--- src/rtl/lsu_byte_master_if.sv ---
// lsu_byte_master_if: core request/response and byte-wide memory bus bundle for the LSU byte master
interface lsu_byte_master_if;
   logic        core_valid;
   logic        core_ready;
   logic        core_we;
   logic [2:0]  core_func3;
   logic [31:0] core_addr;
   logic [31:0] core_wdata;
   logic        core_done;
   logic        core_err;
   logic [31:0] core_rdata;
   logic        mem_req;
   logic        mem_we;
   logic [31:0] mem_addr;
   logic [7:0]  mem_wdata;
   logic [7:0]  mem_rdata;
   logic        mem_ack;
   modport master (
      input  core_valid, core_we, core_func3, core_addr, core_wdata, mem_rdata, mem_ack,
      output core_ready, core_done, core_err, core_rdata, mem_req, mem_we, mem_addr, mem_wdata
   );
   modport slave (
      output core_valid, core_we, core_func3, core_addr, core_wdata, mem_rdata, mem_ack,
      input  core_ready, core_done, core_err, core_rdata, mem_req, mem_we, mem_addr, mem_wdata
   );
endinterface

--- src/rtl/lsu_byte_master.sv ---
// lsu_byte_master: serialises RISC-V loads/stores into little-endian byte transfers; LSU_MISALIGN_TRAP_EN traps misaligned H/W accesses
module lsu_byte_master #(
   parameter int ACK_TIMEOUT = 255
) (
   input logic               clk,
   input logic               rst_n,
   lsu_byte_master_if.master bus
);
   typedef enum logic [1:0] {IDLE, XFER, DONE} state_t;
   state_t      state_q, state_d;
   logic        we_q, we_d;
   logic [2:0]  f3_q, f3_d;
   logic [31:0] addr_q, addr_d;
   logic [31:0] wdata_q, wdata_d;
   logic [31:0] buf_q, buf_d;
   logic [31:0] rdata_q, rdata_d;
   logic [31:0] to_q, to_d;
   logic [1:0]  k_q, k_d;
   logic        ready_q, ready_d;
   logic        done_q, done_d;
   logic        err_q, err_d;
   logic        req_q, req_d;
   logic        mwe_q, mwe_d;
   logic [31:0] maddr_q, maddr_d;
   logic [7:0]  mwdata_q, mwdata_d;
   logic        accept, legal, misalign, last, tmo;
   logic [1:0]  last_k, k_nx;
   logic [31:0] buf_n, ext;
   // decode of the incoming request and of the byte currently on the bus
   always_comb begin
      accept = (state_q == IDLE) && ready_q && bus.core_valid;
      legal  = bus.core_we ? (bus.core_func3 inside {3'b000, 3'b001, 3'b010})
                           : (bus.core_func3 inside {3'b000, 3'b001, 3'b010, 3'b100, 3'b101});
`ifdef LSU_MISALIGN_TRAP_EN
      misalign = ((bus.core_func3[1:0] == 2'b01) && bus.core_addr[0]) ||
                 ((bus.core_func3[1:0] == 2'b10) && (bus.core_addr[1:0] != 2'b00));
`else
      misalign = 1'b0;
`endif
      last_k = f3_q[1] ? 2'd3 : {1'b0, f3_q[0]};
      last   = (k_q == last_k);
      k_nx   = k_q + 2'd1;
      tmo    = (ACK_TIMEOUT != 0) && ((to_q + 32'd1) >= 32'(ACK_TIMEOUT));
      buf_n  = buf_q;
      if (!we_q) buf_n[{k_q, 3'b000} +: 8] = bus.mem_rdata;
      ext = (f3_q == 3'b000) ? {{24{buf_n[7]}}, buf_n[7:0]} :
            (f3_q == 3'b100) ? {24'h0, buf_n[7:0]} :
            (f3_q == 3'b001) ? {{16{buf_n[15]}}, buf_n[15:0]} :
            (f3_q == 3'b101) ? {16'h0, buf_n[15:0]} : buf_n;
   end
   // next-state and next-output computation for the IDLE/XFER/DONE sequencer
   always_comb begin
      state_d  = state_q;
      we_d     = we_q;
      f3_d     = f3_q;
      addr_d   = addr_q;
      wdata_d  = wdata_q;
      buf_d    = buf_q;
      rdata_d  = rdata_q;
      to_d     = to_q;
      k_d      = k_q;
      ready_d  = ready_q;
      done_d   = done_q;
      err_d    = err_q;
      req_d    = req_q;
      mwe_d    = mwe_q;
      maddr_d  = maddr_q;
      mwdata_d = mwdata_q;
      if (state_q == IDLE) begin
         if (accept) begin
            we_d    = bus.core_we;
            f3_d    = bus.core_func3;
            addr_d  = bus.core_addr;
            wdata_d = bus.core_wdata;
            k_d     = 2'd0;
            to_d    = 32'd0;
            buf_d   = 32'd0;
            ready_d = 1'b0;
            if (!legal || misalign) begin
               state_d = DONE;
               done_d  = 1'b1;
               err_d   = 1'b1;
               rdata_d = 32'd0;
            end else begin
               state_d  = XFER;
               req_d    = 1'b1;
               mwe_d    = bus.core_we;
               maddr_d  = bus.core_addr;
               mwdata_d = bus.core_wdata[7:0];
            end
         end
      end else if (state_q == XFER) begin
         if (bus.mem_ack) begin
            buf_d = buf_n;
            to_d  = 32'd0;
            k_d   = k_nx;
            if (last) begin
               state_d = DONE;
               req_d   = 1'b0;
               mwe_d   = 1'b0;
               done_d  = 1'b1;
               err_d   = 1'b0;
               rdata_d = we_q ? 32'd0 : ext;
            end else begin
               maddr_d  = addr_q + {30'd0, k_nx};
               mwdata_d = wdata_q[{k_nx, 3'b000} +: 8];
            end
         end else begin
            to_d = to_q + 32'd1;
            if (tmo) begin
               state_d = DONE;
               req_d   = 1'b0;
               mwe_d   = 1'b0;
               done_d  = 1'b1;
               err_d   = 1'b1;
               rdata_d = 32'd0;
            end
         end
      end else begin
         state_d = IDLE;
         done_d  = 1'b0;
         err_d   = 1'b0;
         ready_d = 1'b1;
      end
   end
   // state and registered outputs; reset aborts any transaction immediately
   always_ff @(posedge clk or negedge rst_n) begin
      if (!rst_n) begin
         state_q  <= IDLE;
         we_q     <= 1'b0;
         f3_q     <= 3'd0;
         addr_q   <= 32'd0;
         wdata_q  <= 32'd0;
         buf_q    <= 32'd0;
         rdata_q  <= 32'd0;
         to_q     <= 32'd0;
         k_q      <= 2'd0;
         ready_q  <= 1'b1;
         done_q   <= 1'b0;
         err_q    <= 1'b0;
         req_q    <= 1'b0;
         mwe_q    <= 1'b0;
         maddr_q  <= 32'd0;
         mwdata_q <= 8'd0;
      end else begin
         state_q  <= state_d;
         we_q     <= we_d;
         f3_q     <= f3_d;
         addr_q   <= addr_d;
         wdata_q  <= wdata_d;
         buf_q    <= buf_d;
         rdata_q  <= rdata_d;
         to_q     <= to_d;
         k_q      <= k_d;
         ready_q  <= ready_d;
         done_q   <= done_d;
         err_q    <= err_d;
         req_q    <= req_d;
         mwe_q    <= mwe_d;
         maddr_q  <= maddr_d;
         mwdata_q <= mwdata_d;
      end
   end
   assign bus.core_ready = ready_q;
   assign bus.core_done  = done_q;
   assign bus.core_err   = err_q;
   assign bus.core_rdata = rdata_q;
   assign bus.mem_req    = req_q;
   assign bus.mem_we     = mwe_q;
   assign bus.mem_addr   = maddr_q;
   assign bus.mem_wdata  = mwdata_q;
endmodule

--- src/flat_wrapper.sv ---
// flat-port wrapper written by rule: the top's interface ports become plain ports
module lsu_byte_master_flat 
#(
   parameter int ACK_TIMEOUT = 255
)
  (clk, rst_n, bus_core_valid, bus_core_we, bus_core_func3, bus_core_addr, bus_core_wdata, bus_mem_rdata, bus_mem_ack, bus_core_ready, bus_core_done, bus_core_err, bus_core_rdata, bus_mem_req, bus_mem_we, bus_mem_addr, bus_mem_wdata);
  lsu_byte_master_if bus_i ();
  input logic clk;
  input logic rst_n;
  input wire logic [$bits(bus_i.core_valid)-1:0] bus_core_valid;
  input wire logic [$bits(bus_i.core_we)-1:0] bus_core_we;
  input wire logic [$bits(bus_i.core_func3)-1:0] bus_core_func3;
  input wire logic [$bits(bus_i.core_addr)-1:0] bus_core_addr;
  input wire logic [$bits(bus_i.core_wdata)-1:0] bus_core_wdata;
  input wire logic [$bits(bus_i.mem_rdata)-1:0] bus_mem_rdata;
  input wire logic [$bits(bus_i.mem_ack)-1:0] bus_mem_ack;
  output wire logic [$bits(bus_i.core_ready)-1:0] bus_core_ready;
  output wire logic [$bits(bus_i.core_done)-1:0] bus_core_done;
  output wire logic [$bits(bus_i.core_err)-1:0] bus_core_err;
  output wire logic [$bits(bus_i.core_rdata)-1:0] bus_core_rdata;
  output wire logic [$bits(bus_i.mem_req)-1:0] bus_mem_req;
  output wire logic [$bits(bus_i.mem_we)-1:0] bus_mem_we;
  output wire logic [$bits(bus_i.mem_addr)-1:0] bus_mem_addr;
  output wire logic [$bits(bus_i.mem_wdata)-1:0] bus_mem_wdata;
  assign bus_i.core_valid = bus_core_valid;
  assign bus_i.core_we = bus_core_we;
  assign bus_i.core_func3 = bus_core_func3;
  assign bus_i.core_addr = bus_core_addr;
  assign bus_i.core_wdata = bus_core_wdata;
  assign bus_i.mem_rdata = bus_mem_rdata;
  assign bus_i.mem_ack = bus_mem_ack;
  assign bus_core_ready = bus_i.core_ready;
  assign bus_core_done = bus_i.core_done;
  assign bus_core_err = bus_i.core_err;
  assign bus_core_rdata = bus_i.core_rdata;
  assign bus_mem_req = bus_i.mem_req;
  assign bus_mem_we = bus_i.mem_we;
  assign bus_mem_addr = bus_i.mem_addr;
  assign bus_mem_wdata = bus_i.mem_wdata;
  lsu_byte_master #(.ACK_TIMEOUT(ACK_TIMEOUT)) u_core (.clk(clk), .rst_n(rst_n), .bus(bus_i));
endmodule
--- config.mk ---
export PLATFORM = ihp-sg13g2
export DESIGN_NAME = lsu_byte_master_flat
export DESIGN_NICKNAME = d
export VERILOG_FILES = /design/src/rtl/lsu_byte_master_if.sv /design/src/rtl/lsu_byte_master.sv /design/src/flat_wrapper.sv
export SDC_FILE = /design/constraint.sdc
export NUM_CORES = 1
export LEC_CHECK = 0
export ABC_AREA = 1
export BUFFER_PORTS_ARGS = -buffer_cell sg13g2_buf_1
export CAP_MARGIN = 5
export CORE_MARGIN = 20
export CORE_UTILIZATION = 45
export DETAILED_ROUTE_END_ITERATION = 6
export GPL_TIMING_DRIVEN = 0
export MAX_ROUTING_LAYER = Metal4
export PLACE_DENSITY = 0.65
export SLEW_MARGIN = 0
export SYNTH_ARGS = -nofsm -noshare
export SYNTH_HDL_FRONTEND = slang
export SYNTH_SLANG_ARGS = --single-unit
--- constraint.sdc ---
create_clock -name clk -period 3.5 [get_ports clk]
set_clock_uncertainty 0.15 [all_clocks]
set_input_delay 0.525 -clock clk [delete_from_list [all_inputs] [get_ports clk]]
set_output_delay 0.525 -clock clk [all_outputs]
set_load 0.03 [all_outputs]
* Word level (Yosys, flattened, before mapping) *
Index checks and enable logic that the tools add are counted.

storage, ports and cells
  word-level logic and storage cells = 129
  memories kept = 0
  bits in registers = 213
  input bits = 80
  bits in read-only memories = 0
  latch bits = 0
  output and inout bits = 77
  memory bits (writable) = 0

cells by class
  reductions and logical operators = 19
  order comparisons = 1
  divide/modulo/power cells = 0
  shifts and indexed selects = 3
  add/subtract/negate cells = 4
  mux-type cells = 69
  bitwise operators = 0
  multipliers = 0
  equality and inequality tests = 17

operator list
  kind                    count
  $mux 32                 26
  $mux 8                  6
  $add 32x1->32 const B   1
  $add 32x2->32           1
  $bwmux 32               1
  $ge 32x8->1 const B     1
  $shift 8x7->32 const A  1
  $shiftx 32x6->8         1
  $shiftx 8x7->32         1
  $mux 1                  24
  $mux 2                  12
  $reduce_and 5->1        3
  $eq 3x3->1 const B      4
  $ne 4x2->1 const B      2
  $neg 5->7               1
  $eq 3x1->1 const B      2
  $logic_not 3->1         2
  $ne 2x1->1 const B      3
  $reduce_and 2->1        3
  $reduce_and 3->1        2
  $reduce_bool 3->1       2
  $reduce_bool 5->1       1
  $ne 2x2->1 const B      2
  $reduce_and 4->1        1
  8 further kinds         10

* Longest topological paths before layout *
Gate-level depths: netlist of the first run.

  depth after elaboration = 13
  depth in mapped cells = 26
  gate-level depth less buffers = 24

* Worst setup path before layout of the first run *
OpenSTA, ideal clock, no wires.

  path kind = reg-to-reg
  start = reg u_core.to_q[1]
  end = reg u_core.rdata_q[10], in the netlist u_core.bus.core_rdata[10]
  arrival time = 2,419 ps
  slack = 811 ps
  period minus slack after synthesis = 2,689 ps
  setup time = 120 ps
  stages on the path, launching flop included = 24
  required time = 3,230 ps
  cells stage by stage = dfrbpq_1 -> nand2_2 -> nor2_2 -> nand4_1 -> nor3_2 -> nand4_1 -> nor3_2 -> nand4_1 -> nor3_2 -> nand2_2 -> nor2_2 -> nand4_1 -> nand2_1 -> nand2_1 -> nor2_2 -> nand2_2 -> nor2_2 -> nand3_1 -> buf_4 -> nand3_1 -> buf_8 -> buf_16 -> nand2_2 -> nand2_1

between the ends
  word-level cells in the longest chain between the ends = 4

ends and longest elaborated chain
  what                                line                    text
  start, declared                     lsu_byte_master.sv:17   logic [31:0] to_q, to_d;
  start signal, assigned              lsu_byte_master.sv:153  to_q <= to_d;
  $add 32x1->32                       lsu_byte_master.sv:43   tmo = (ACK_TIMEOUT != 0) && ((to_q + 32'd1) >= 32'(ACK_TIMEOUT));
  $ge 32x8->1                         lsu_byte_master.sv:43
  $reduce_bool 3->1 (no source line)  -
  $reduce_and 5->1 (no source line)   -
  end signal, assigned                lsu_byte_master.sv:152  rdata_q <= rdata_d;
  end, declared                       lsu_byte_master.sv:16   logic [31:0] rdata_q, rdata_d;

Every way passes these cells.
A chain may end at the register's enable or synchronous reset.

* Final worst setup path of the first run *
  start = reg u_core.to_q[2]
  end = reg u_core.to_q[31]

between the ends
  word-level cells in the longest chain between the ends = 4

ends and longest elaborated chain
  what           line                    text
  $add 32x1->32  lsu_byte_master.sv:109  to_d = to_q + 32'd1;
  $mux 32        lsu_byte_master.sv:93   if (bus.mem_ack) begin
  $mux 32        lsu_byte_master.sv:92   end else if (state_q == XFER) begin
  $mux 32        lsu_byte_master.sv:69   if (state_q == IDLE) begin

Every way passes these cells. The select of a mux whose other input is x is not followed.

==> results of run 1 <==
==> Yosys cell counts (23+ instances only) <==
cell / number / area, µm²
sg13g2_nand2_1: 219 / 1590
sg13g2_dfrbpq_1: 213 / 10400
sg13g2_o21ai_1: 170 / 1540
sg13g2_inv_1: 156 / 849
sg13g2_a21oi_1: 112 / 1020
sg13g2_nor2_1: 105 / 762
sg13g2_buf_1: 62 / 450
sg13g2_nand4_1: 46 / 501
sg13g2_nand2_2: 36 / 392
sg13g2_nand3_1: 28 / 254
sg13g2_mux2_1: 26 / 472
sg13g2_a22oi_1: 23 / 250
sg13g2_xnor2_1: 23 / 334
==> per-stage QoR <==
| stage | worst slack [ps] | cells | total power (W) | instance area, µm² | TNS [ps] |
|---|---|---|---|---|---|
| 6_report | 152 | 1623 | 0.00987 | 23400 | 0 |
| 3_5_place_dp | -149 | 1562 | 0.00789 | 21800 | -2130 |
| 3_3_place_gp | -2670 | 1455 | 0.00767 | 21000 | -552100 |
| 4_1_cts | 4.94 | 1599 | 0.00988 | 23200 | 0 |
| 2_1_floorplan | 811 | 1299 | 0.00675 | 19900 | 0 |
| 5_1_grt | -104 | 1623 | 0.0104 | 23400 | -1360 |
==> sequential cells by signal, summed over array words and instances (netlist names) <==
| name | cells |
|---|---|
| u_core.bus.core_done | 1 |
| u_core.bus.mem_addr | 32 |
| u_core.bus.mem_wdata | 8 |
| u_core.to_q | 32 |
| u_core.f3_q | 3 |
| u_core.we_q | 1 |
| u_core.k_q | 2 |
| u_core.bus.core_rdata | 32 |
| u_core.bus.core_ready | 1 |
| u_core.wdata_q | 32 |
| u_core.bus.core_err | 1 |
| u_core.buf_q | 32 |
| u_core.addr_q | 32 |
| u_core.bus.mem_we | 1 |
| u_core.state_q | 2 |
| u_core.bus.mem_req | 1 |
==> worst paths after layout <==
kind / startpoint / endpoint / slack (ps) / cells after the start
min in group asynchronous: rst_n / u_core.we_q / 600 / 3
hold / removal: u_core.bus.core_rdata[8] / u_core.bus.core_rdata[8] / 130 / 2
max in group asynchronous: rst_n / u_core.addr_q[18] / 1830 / 6
setup / recovery: u_core.to_q[2] / u_core.to_q[31] / 150 / 28
setup reg to reg: u_core.to_q[2] / u_core.to_q[31] / 150 / 28
hold reg to reg: u_core.bus.core_rdata[8] / u_core.bus.core_rdata[8] / 130 / 2
==> final cells by class <==
class / count / area, µm²
Sequential cell: 213 / 10400
Multi-Input combinational cell: 858 / 7910
Inverter: 156 / 849
Fill cell: 2418 / 19400
Timing Repair Buffer: 290 / 2120
Buffer: 72 / 699
Clock buffer: 34 / 1410
==> what timing repair did <==
item | CTS | global route
cloned | 0 | 0
setup endpoints to repair | 24 | 33
pin swaps | 3 | 12
hold endpoints to repair | 0 | 0
setup buffers | 3 | 24
resized for setup | 2 | 8
==> power breakdown <==
part	total, W	switching (W)	internal [W]
Clock	0.00199	0.000707	0.00128
Combinational	0.00310	0.00205	0.00105
Sequential	0.00478	0.000314	0.00447
==> metal layers <==
layer	vias to the layer above	wire length (µm)	part of all wire, %
Metal1	5091	-	-
Metal2	4602	22900	50
Metal3	184	22000	48
Metal4	0	1040	2.3
Metal5	-	0	0
==> worst max-delay path: cells and delay by family (launching register included) <==
family / cells / cell delay, ps
compound gates: 1 / 40
flops: 1 / 210
simple gates: 12 / 1620
buf+inv: 14 / 1020
xor+xnor: 1 / 180
==> cell families after synthesis <==
family | count (synthesis)
and+or+nand+nor | 497
muxes | 26
AOI/OAI and AO/OA | 305
xor gates and xnor gates | 30
buffers and inverters | 228
DFF | 213
==> results.txt, run 1 <==
----------------------------------------------------
[Logic synthesis]
  Share of cell area taken by muxes after synthesis ... between 2 and 2.5%
  Mean Syn Cell Area ... 15.3 µm²
  Flip-flop cell with the highest count after synthesis ... sg13g2_dfrbpq_1
  Sequential-to-total area share from yosys stat ... a little over half
  Share of the synthesized area in compound gates (AO/OA/AOI/OAI) ... 14.1%
  Share of the synthesized netlist area taken by xor and xnor gates ... between 2 and 2.5%
  Flops & latches, synth ... between 200 and 250
  Mapped cell area ... roughly 0.020 mm²
  Distinct cell type count of the synthesized netlist ... 28
  Dominant combinational cell family by area after synthesis ... simple AND/OR/NAND/NOR gates
  Warnings from Yosys ... 1
  Net count of the mapped netlist ... about 1,400
  Simple-gate share of the synthesized area ... 21.0%
  Gate Count Post-Synth ... 1,299

[Floorplan]
  Number of well taps ... 0
  Full die area ... about 0.063 mm²
  Number of standard-cell rows in the floorplan ... 54
  Io pins ... around 160
  Horiz. Die Dim ... around 250 µm
  Die Span Y ... 250 µm
  Starting density of the core ... 46.4%
  Total core area ... around 0.043 mm²

[STA]
  Headroom to the max-slew limit ... 88.6%
  Post-layout min period ... 3350 ps
  Portion of the clock cycle consumed by the worst path in the final layout ... 95.6%
  Count of endpoints failing setup in the final report ... 0
  Number of hold violations in the final report ... 0
  Number of max-fanout violations in the final report ... 0
  Max Transition Viols Final ... 0
  F_max ... 299 MHz
  Minimum hold slack ... between 100 and 150 ps
  Slew at the pin closest to its max-slew limit ... 287 ps

[Power]
  Power density relative to cell area ... 421 mW/mm²
  Highest ir drop seen on vdd ... between 7 and 8 mV
  Total leakage power ... 1330 nW

[Setup path]
  Top cell by count, worst path ... sg13g2_buf_1
  Crit end category ... register
  Slowest Stage Delay on Critical Path ... 220 ps
  Cell at the slowest stage of the critical path ... sg13g2_nand4_1
  Top fanout value on the critical path ... 3
  Data required time of the worst path ... 3530 ps
  CP Launch Type ... register
  Worst Setup Path Type ... reg2reg
  Arrival time of the worst setup path ... between 3000 and 4000 ps

[Clocking]
  Clock sink count ... 213
  Number of H-tree branching levels ... 2
  Clock transition at the registers of the reported paths ... 30 ps
  Worst skew pair latency ... 300 ps
  CTS max path bufs ... 3
  CTS buffer count ... 32
  Hold-fix buffer count after cts ... 0
  TritonCTS clock tree ... built
  Clock root buffer master ... sg13g2_buf_8

[Job]
  Maximum Capacitance Violations ... 0

[Run status]
  Result of the run ... completed

[Hold path]
  Worst hold path class ... reg2reg

[Layout]
  Number of nets in the finished design ... 1,703
  Area growth syn-to-layout ... 18.0%
  Commonest non-fill, non-tap cells in the layout ... 346 x sg13g2_buf_1, 219 x sg13g2_nand2_1, 213 x sg13g2_dfrbpq_1
  Layout cell share with drive strength beyond 1 ... under 10%
  Diode count ... 0
  Most common cell after layout, fill and taps aside ... sg13g2_buf_1
  Final standard cell utilization of the core ... a little over half

[Place]
  Detail Placement HPWL ... approximately 36 mm
  RD Place Congestion ... 0.708
  Port Buffer Count ... 156

[Global routing]
  Pin count of the biggest net entering global routing ... 9
  All-layer global routing usage ... 13.2%
  GRT overflow ... 0
  Metal4 global-route usage ... less than 1%
  Initial antenna violation count ... 0
  Metal3 Resource Use GR ... 16.4%
  Layer with the highest usage after global routing ... Metal2
  Wire length of the first global-routing pass ... 70.0 mm
  Via count of the first global-routing pass ... 10,400
  Grt Metal2 use ... between 20% and 30%

[Route]
  Wire per inst ... 28.3 µm
  Starting DRC count in detailed routing ... 535
  First-pass iteration count of the detailed router ... 4
  Residual antenna-violating net count after detailed routing ... 0
  Vias after detailed routing ... 9,877
  DR DRC count ... 0
  DR vias/cell ... about 6.1
  WL final ... 45.9 mm

----------------------------------------------------
No activity file was read; power rests on OpenSTA's default activity.
==> run 2, diff against run 1 <==
- CORE_MARGIN: 20 -> 22
==> run 2 against run 1 <==
Compared with the run above:
- clock-buffer cell count did not move
- register-to-register slack better by 140 ps
- first-iteration DRC count decreased by 18%
- sequential share of layout area increased by 0.33 points
==> results.txt, run 2 (synthesis results as in run 1) <==
----------------------------------------------------
[Floorplan]
  Die Span Y ... 254 µm (+1.6%)
  Number of well taps ... 0 (unchanged)
  Number of standard-cell rows in the floorplan ... 55 (+1.9%)
  Horiz. Die Dim ... 254 µm (+1.6%)
  Starting density of the core ... 45.5% (-0.84 points)
  Full die area ... 0.0646 mm² (+3.2%)
  Total core area ... 0.0436 mm² (+1.9%)
  Io pins ... 157 (unchanged)

[Setup path]
  Capturing point of the worst reg2reg path ... u_core.bus.core_rdata[30]
  Largest delay contributor family on the critical path ... simple AND/OR/NAND/NOR gates
  Top fanout value on the critical path ... 8 (+5)
  Number of cells on the worst reg-to-reg path ... 23 (-18%)
  Arrival time of the worst setup path ... 3240 ps (-130 ps)
  Data required time of the worst path ... 3530 ps (about the same)
  Crit end category ... register
  Slowest Stage Delay on Critical Path ... 200 ps (-20 ps)
  Cell at the slowest stage of the critical path ... sg13g2_dfrbpq_1
  Worst path cell trace ... nand2_2, nor2b_1, nand4_1, nor3_1, nand4_1, nor3_2, nand4_1, nor3_2, nand4_1, buf_2, nor3_2, nand4_1, xnor2_1, nor2_2, nand3_1, buf_4, buf_2, nand3_1, buf_8, buf_16, buf_2, nand2_2, nand2_1
  Worst setup path endpoint ... u_core.bus.core_rdata[30]
  Top cell by count, worst path ... sg13g2_nand4_1
  Reg2reg start ... u_core.to_q[1]
  CP Launch Type ... register
  Combined buffer and inverter count along the critical path ... 6 (-8)
  Slack of the worst reg-to-reg path ... 290 ps (+140 ps)
  CP Depth ... 23 (-18%)
  First element of the critical path ... u_core.to_q[1]
  Worst Setup Path Type ... reg2reg

[Clocking]
  Clock sink count ... 213 (unchanged)
  Clock root buffer master ... sg13g2_buf_8
  Worst skew pair latency ... 300 ps (about the same)
  CTS buffer count ... 32 (unchanged)
  CTS max path bufs ... 3 (unchanged)
  TritonCTS clock tree ... built
  Number of H-tree branching levels ... 2 (unchanged)
  Clock transition at the registers of the reported paths ... 30 ps (about the same)

[Power]
  Switch share ... 31.1% (about the same)
  Power density relative to cell area ... 424 mW/mm² (+0.68%)
  Part of the power in combinational logic ... 31.4% (about the same)
  Highest ir drop seen on vdd ... 7.13 mV (-3.3%)
  NetSw ... 0.00307 W (about the same)
  Internal Power ... 0.00680 W (about the same)
  Share of total power in sequential cells ... 48.4% (about the same)
  Portion of total power attributed to the clock network ... 20.2% (about the same)
  Total leakage power ... 1390 nW (+4.3%)

[Layout]
  Number of filler instances in the final layout ... 2,496 (+3.2%)
  Layout cell share with drive strength beyond 1 ... 6.37% (-0.10 points)
  Diode count ... 0 (unchanged)
  Filler-free cell count of the finished design ... 1,602 (-1.3%)
  Area growth syn-to-layout ... 17.1%
  Most common cell after layout, fill and taps aside ... sg13g2_buf_1
  Commonest non-fill, non-tap cells in the layout ... 326 x sg13g2_buf_1, 219 x sg13g2_nand2_1, 213 x sg13g2_dfrbpq_1
  Final standard cell utilization of the core ... 53.3% (-1.4 points)
  Number of nets in the finished design ... 1,682 (-1.2%)

[Place]
  Placed instance count ... 1,562 (unchanged)
  Worst Setup Slack post-DPL ... -153 ps (-4.20 ps)
  Port Buffer Count ... 156 (unchanged)
  Detail Placement HPWL ... 36.0 mm (about the same)
  RD Place Congestion ... 0.697 (-1.5%)

[STA]
  RSZ-0062 raised after global routing ... false
  Slew at the pin closest to its max-slew limit ... 340 ps (+53.1 ps)
  F_max ... 312 MHz (+4.4%)
  Count of endpoints failing setup in the final report ... 0 (unchanged)
  Portion of the clock cycle consumed by the worst path in the final layout ... 91.7% (-4.0 points)
  Max Transition Viols Final ... 0 (unchanged)
  Headroom to the max-slew limit ... 86.4% (-2.1 points)
  Worst Slack Setup Final ... 292 ps (+140 ps)
  Setup tns final ... 0 ps (unchanged)
  Post-layout min period ... 3210 ps (-140 ps)
  Number of hold violations in the final report ... 0 (unchanged)
  Minimum hold slack ... 130 ps (-0.496 ps)
  Number of max-fanout violations in the final report ... 0 (unchanged)

[Hold path]
  Worst hold path class ... reg2reg

[Route]
  Wire per inst ... 28.4 µm (+0.29%)
  Vias after detailed routing ... 9,695 (-1.8%)
  First-pass iteration count of the detailed router ... 4 (unchanged)
  Residual antenna-violating net count after detailed routing ... 0 (unchanged)
  WL final ... 45.5 mm (-1.0%)
  DR DRC count ... 0 (unchanged)
  DR vias/cell ... 6.05 (-0.56%)
  Starting DRC count in detailed routing ... 441 (-18%)

[Global routing]
  Pin count of the biggest net entering global routing ... 9 (unchanged)
  Via count of the first global-routing pass ... 10,100 (-2.7%)
  Wire length of the first global-routing pass ... 69.4 mm (-0.77%)
  All-layer global routing usage ... 12.7% (-0.50 points)
  GRT overflow ... 0 (unchanged)
  Initial antenna violation count ... 0 (unchanged)

[Job]
  Maximum Capacitance Violations ... 0 (unchanged)

[Run status]
  Result of the run ... completed

----------------------------------------------------
## run 2: changes by cell type in the layout (fill, tap and decap cells not counted), sizes merged
cell  change
buf      -21
## run 2: layout make-up
cell class / count / area [µm²] / area share (%)
Sequential cell: 213 / 10400 / 44.9
Buffer: 72 / 699 / 3.00
Multi-Input combinational cell: 858 / 7900 / 34.0
Timing Repair Buffer: 269 / 1960 / 8.43
Inverter: 156 / 849 / 3.65
Clock buffer: 34 / 1410 / 6.07
## run 2: how the worst min path moves through the flow
| stage | depth (start not counted) | endpoint | startpoint | slack [ps] |
|---|---|---|---|---|
| 2_1_floorplan | 2 | u_core.to_q[29] | u_core.to_q[29] | 120 |
| 3_3_place_gp | 2 | u_core.bus.core_rdata[11] | u_core.bus.core_rdata[11] | 120 |
| 3_5_place_dp | 2 | u_core.bus.core_rdata[16] | u_core.bus.core_rdata[16] | 130 |
| 4_1_cts | 2 | u_core.bus.core_rdata[16] | u_core.bus.core_rdata[16] | 130 |
| 5_1_grt | 2 | u_core.bus.core_rdata[4] | u_core.bus.core_rdata[4] | 150 |
| 6_report | 2 | u_core.bus.core_rdata[16] | u_core.bus.core_rdata[16] | 130 |
## run 2: worst min-delay path, stage by stage, from the launching register on
cell             delay, ps
sg13g2_dfrbpq_1        180
sg13g2_nand2_2          30
sg13g2_nand2_1          30
## run 2: stage by stage
stage | total power [W] | area [µm²]
2_1_floorplan | 0.00675 | 19900
3_3_place_gp | 0.00768 | 21000
3_5_place_dp | 0.00788 | 21800
4_1_cts | 0.00988 | 23200
5_1_grt | 0.0103 | 23300
6_report | 0.00986 | 23300
## run 2: power groups by stage
stage / clock network (W) / logic (W) / registers (W)
after floorplan: 0 / 0.00175 / 0.00500
after CTS: 0.00200 / 0.00311 / 0.00477
final: 0.00199 / 0.00310 / 0.00477
after global routing: 0.00209 / 0.00343 / 0.00483
after detailed placement: 0 / 0.00309 / 0.00479
after global placement: 0 / 0.00284 / 0.00484
## run 2: layer usage
layer   GRT usage [%]  routed length, µm  up-vias
Metal4          0.229               1210        0
Metal3           16.1              22400      169
Metal5              -                  0        -
Metal2           20.8              21800     4482
Metal1              -                  -     5044
## run 2: what timing repair did
item / 4_1_cts / 5_1_grt
pin swaps: 2 / 5
hold buffers: 0 / 0
resized for setup: 2 / 5
hold endpoints to repair: 0 / 0
setup endpoints to repair: 24 / 35
setup buffers: 2 / 4
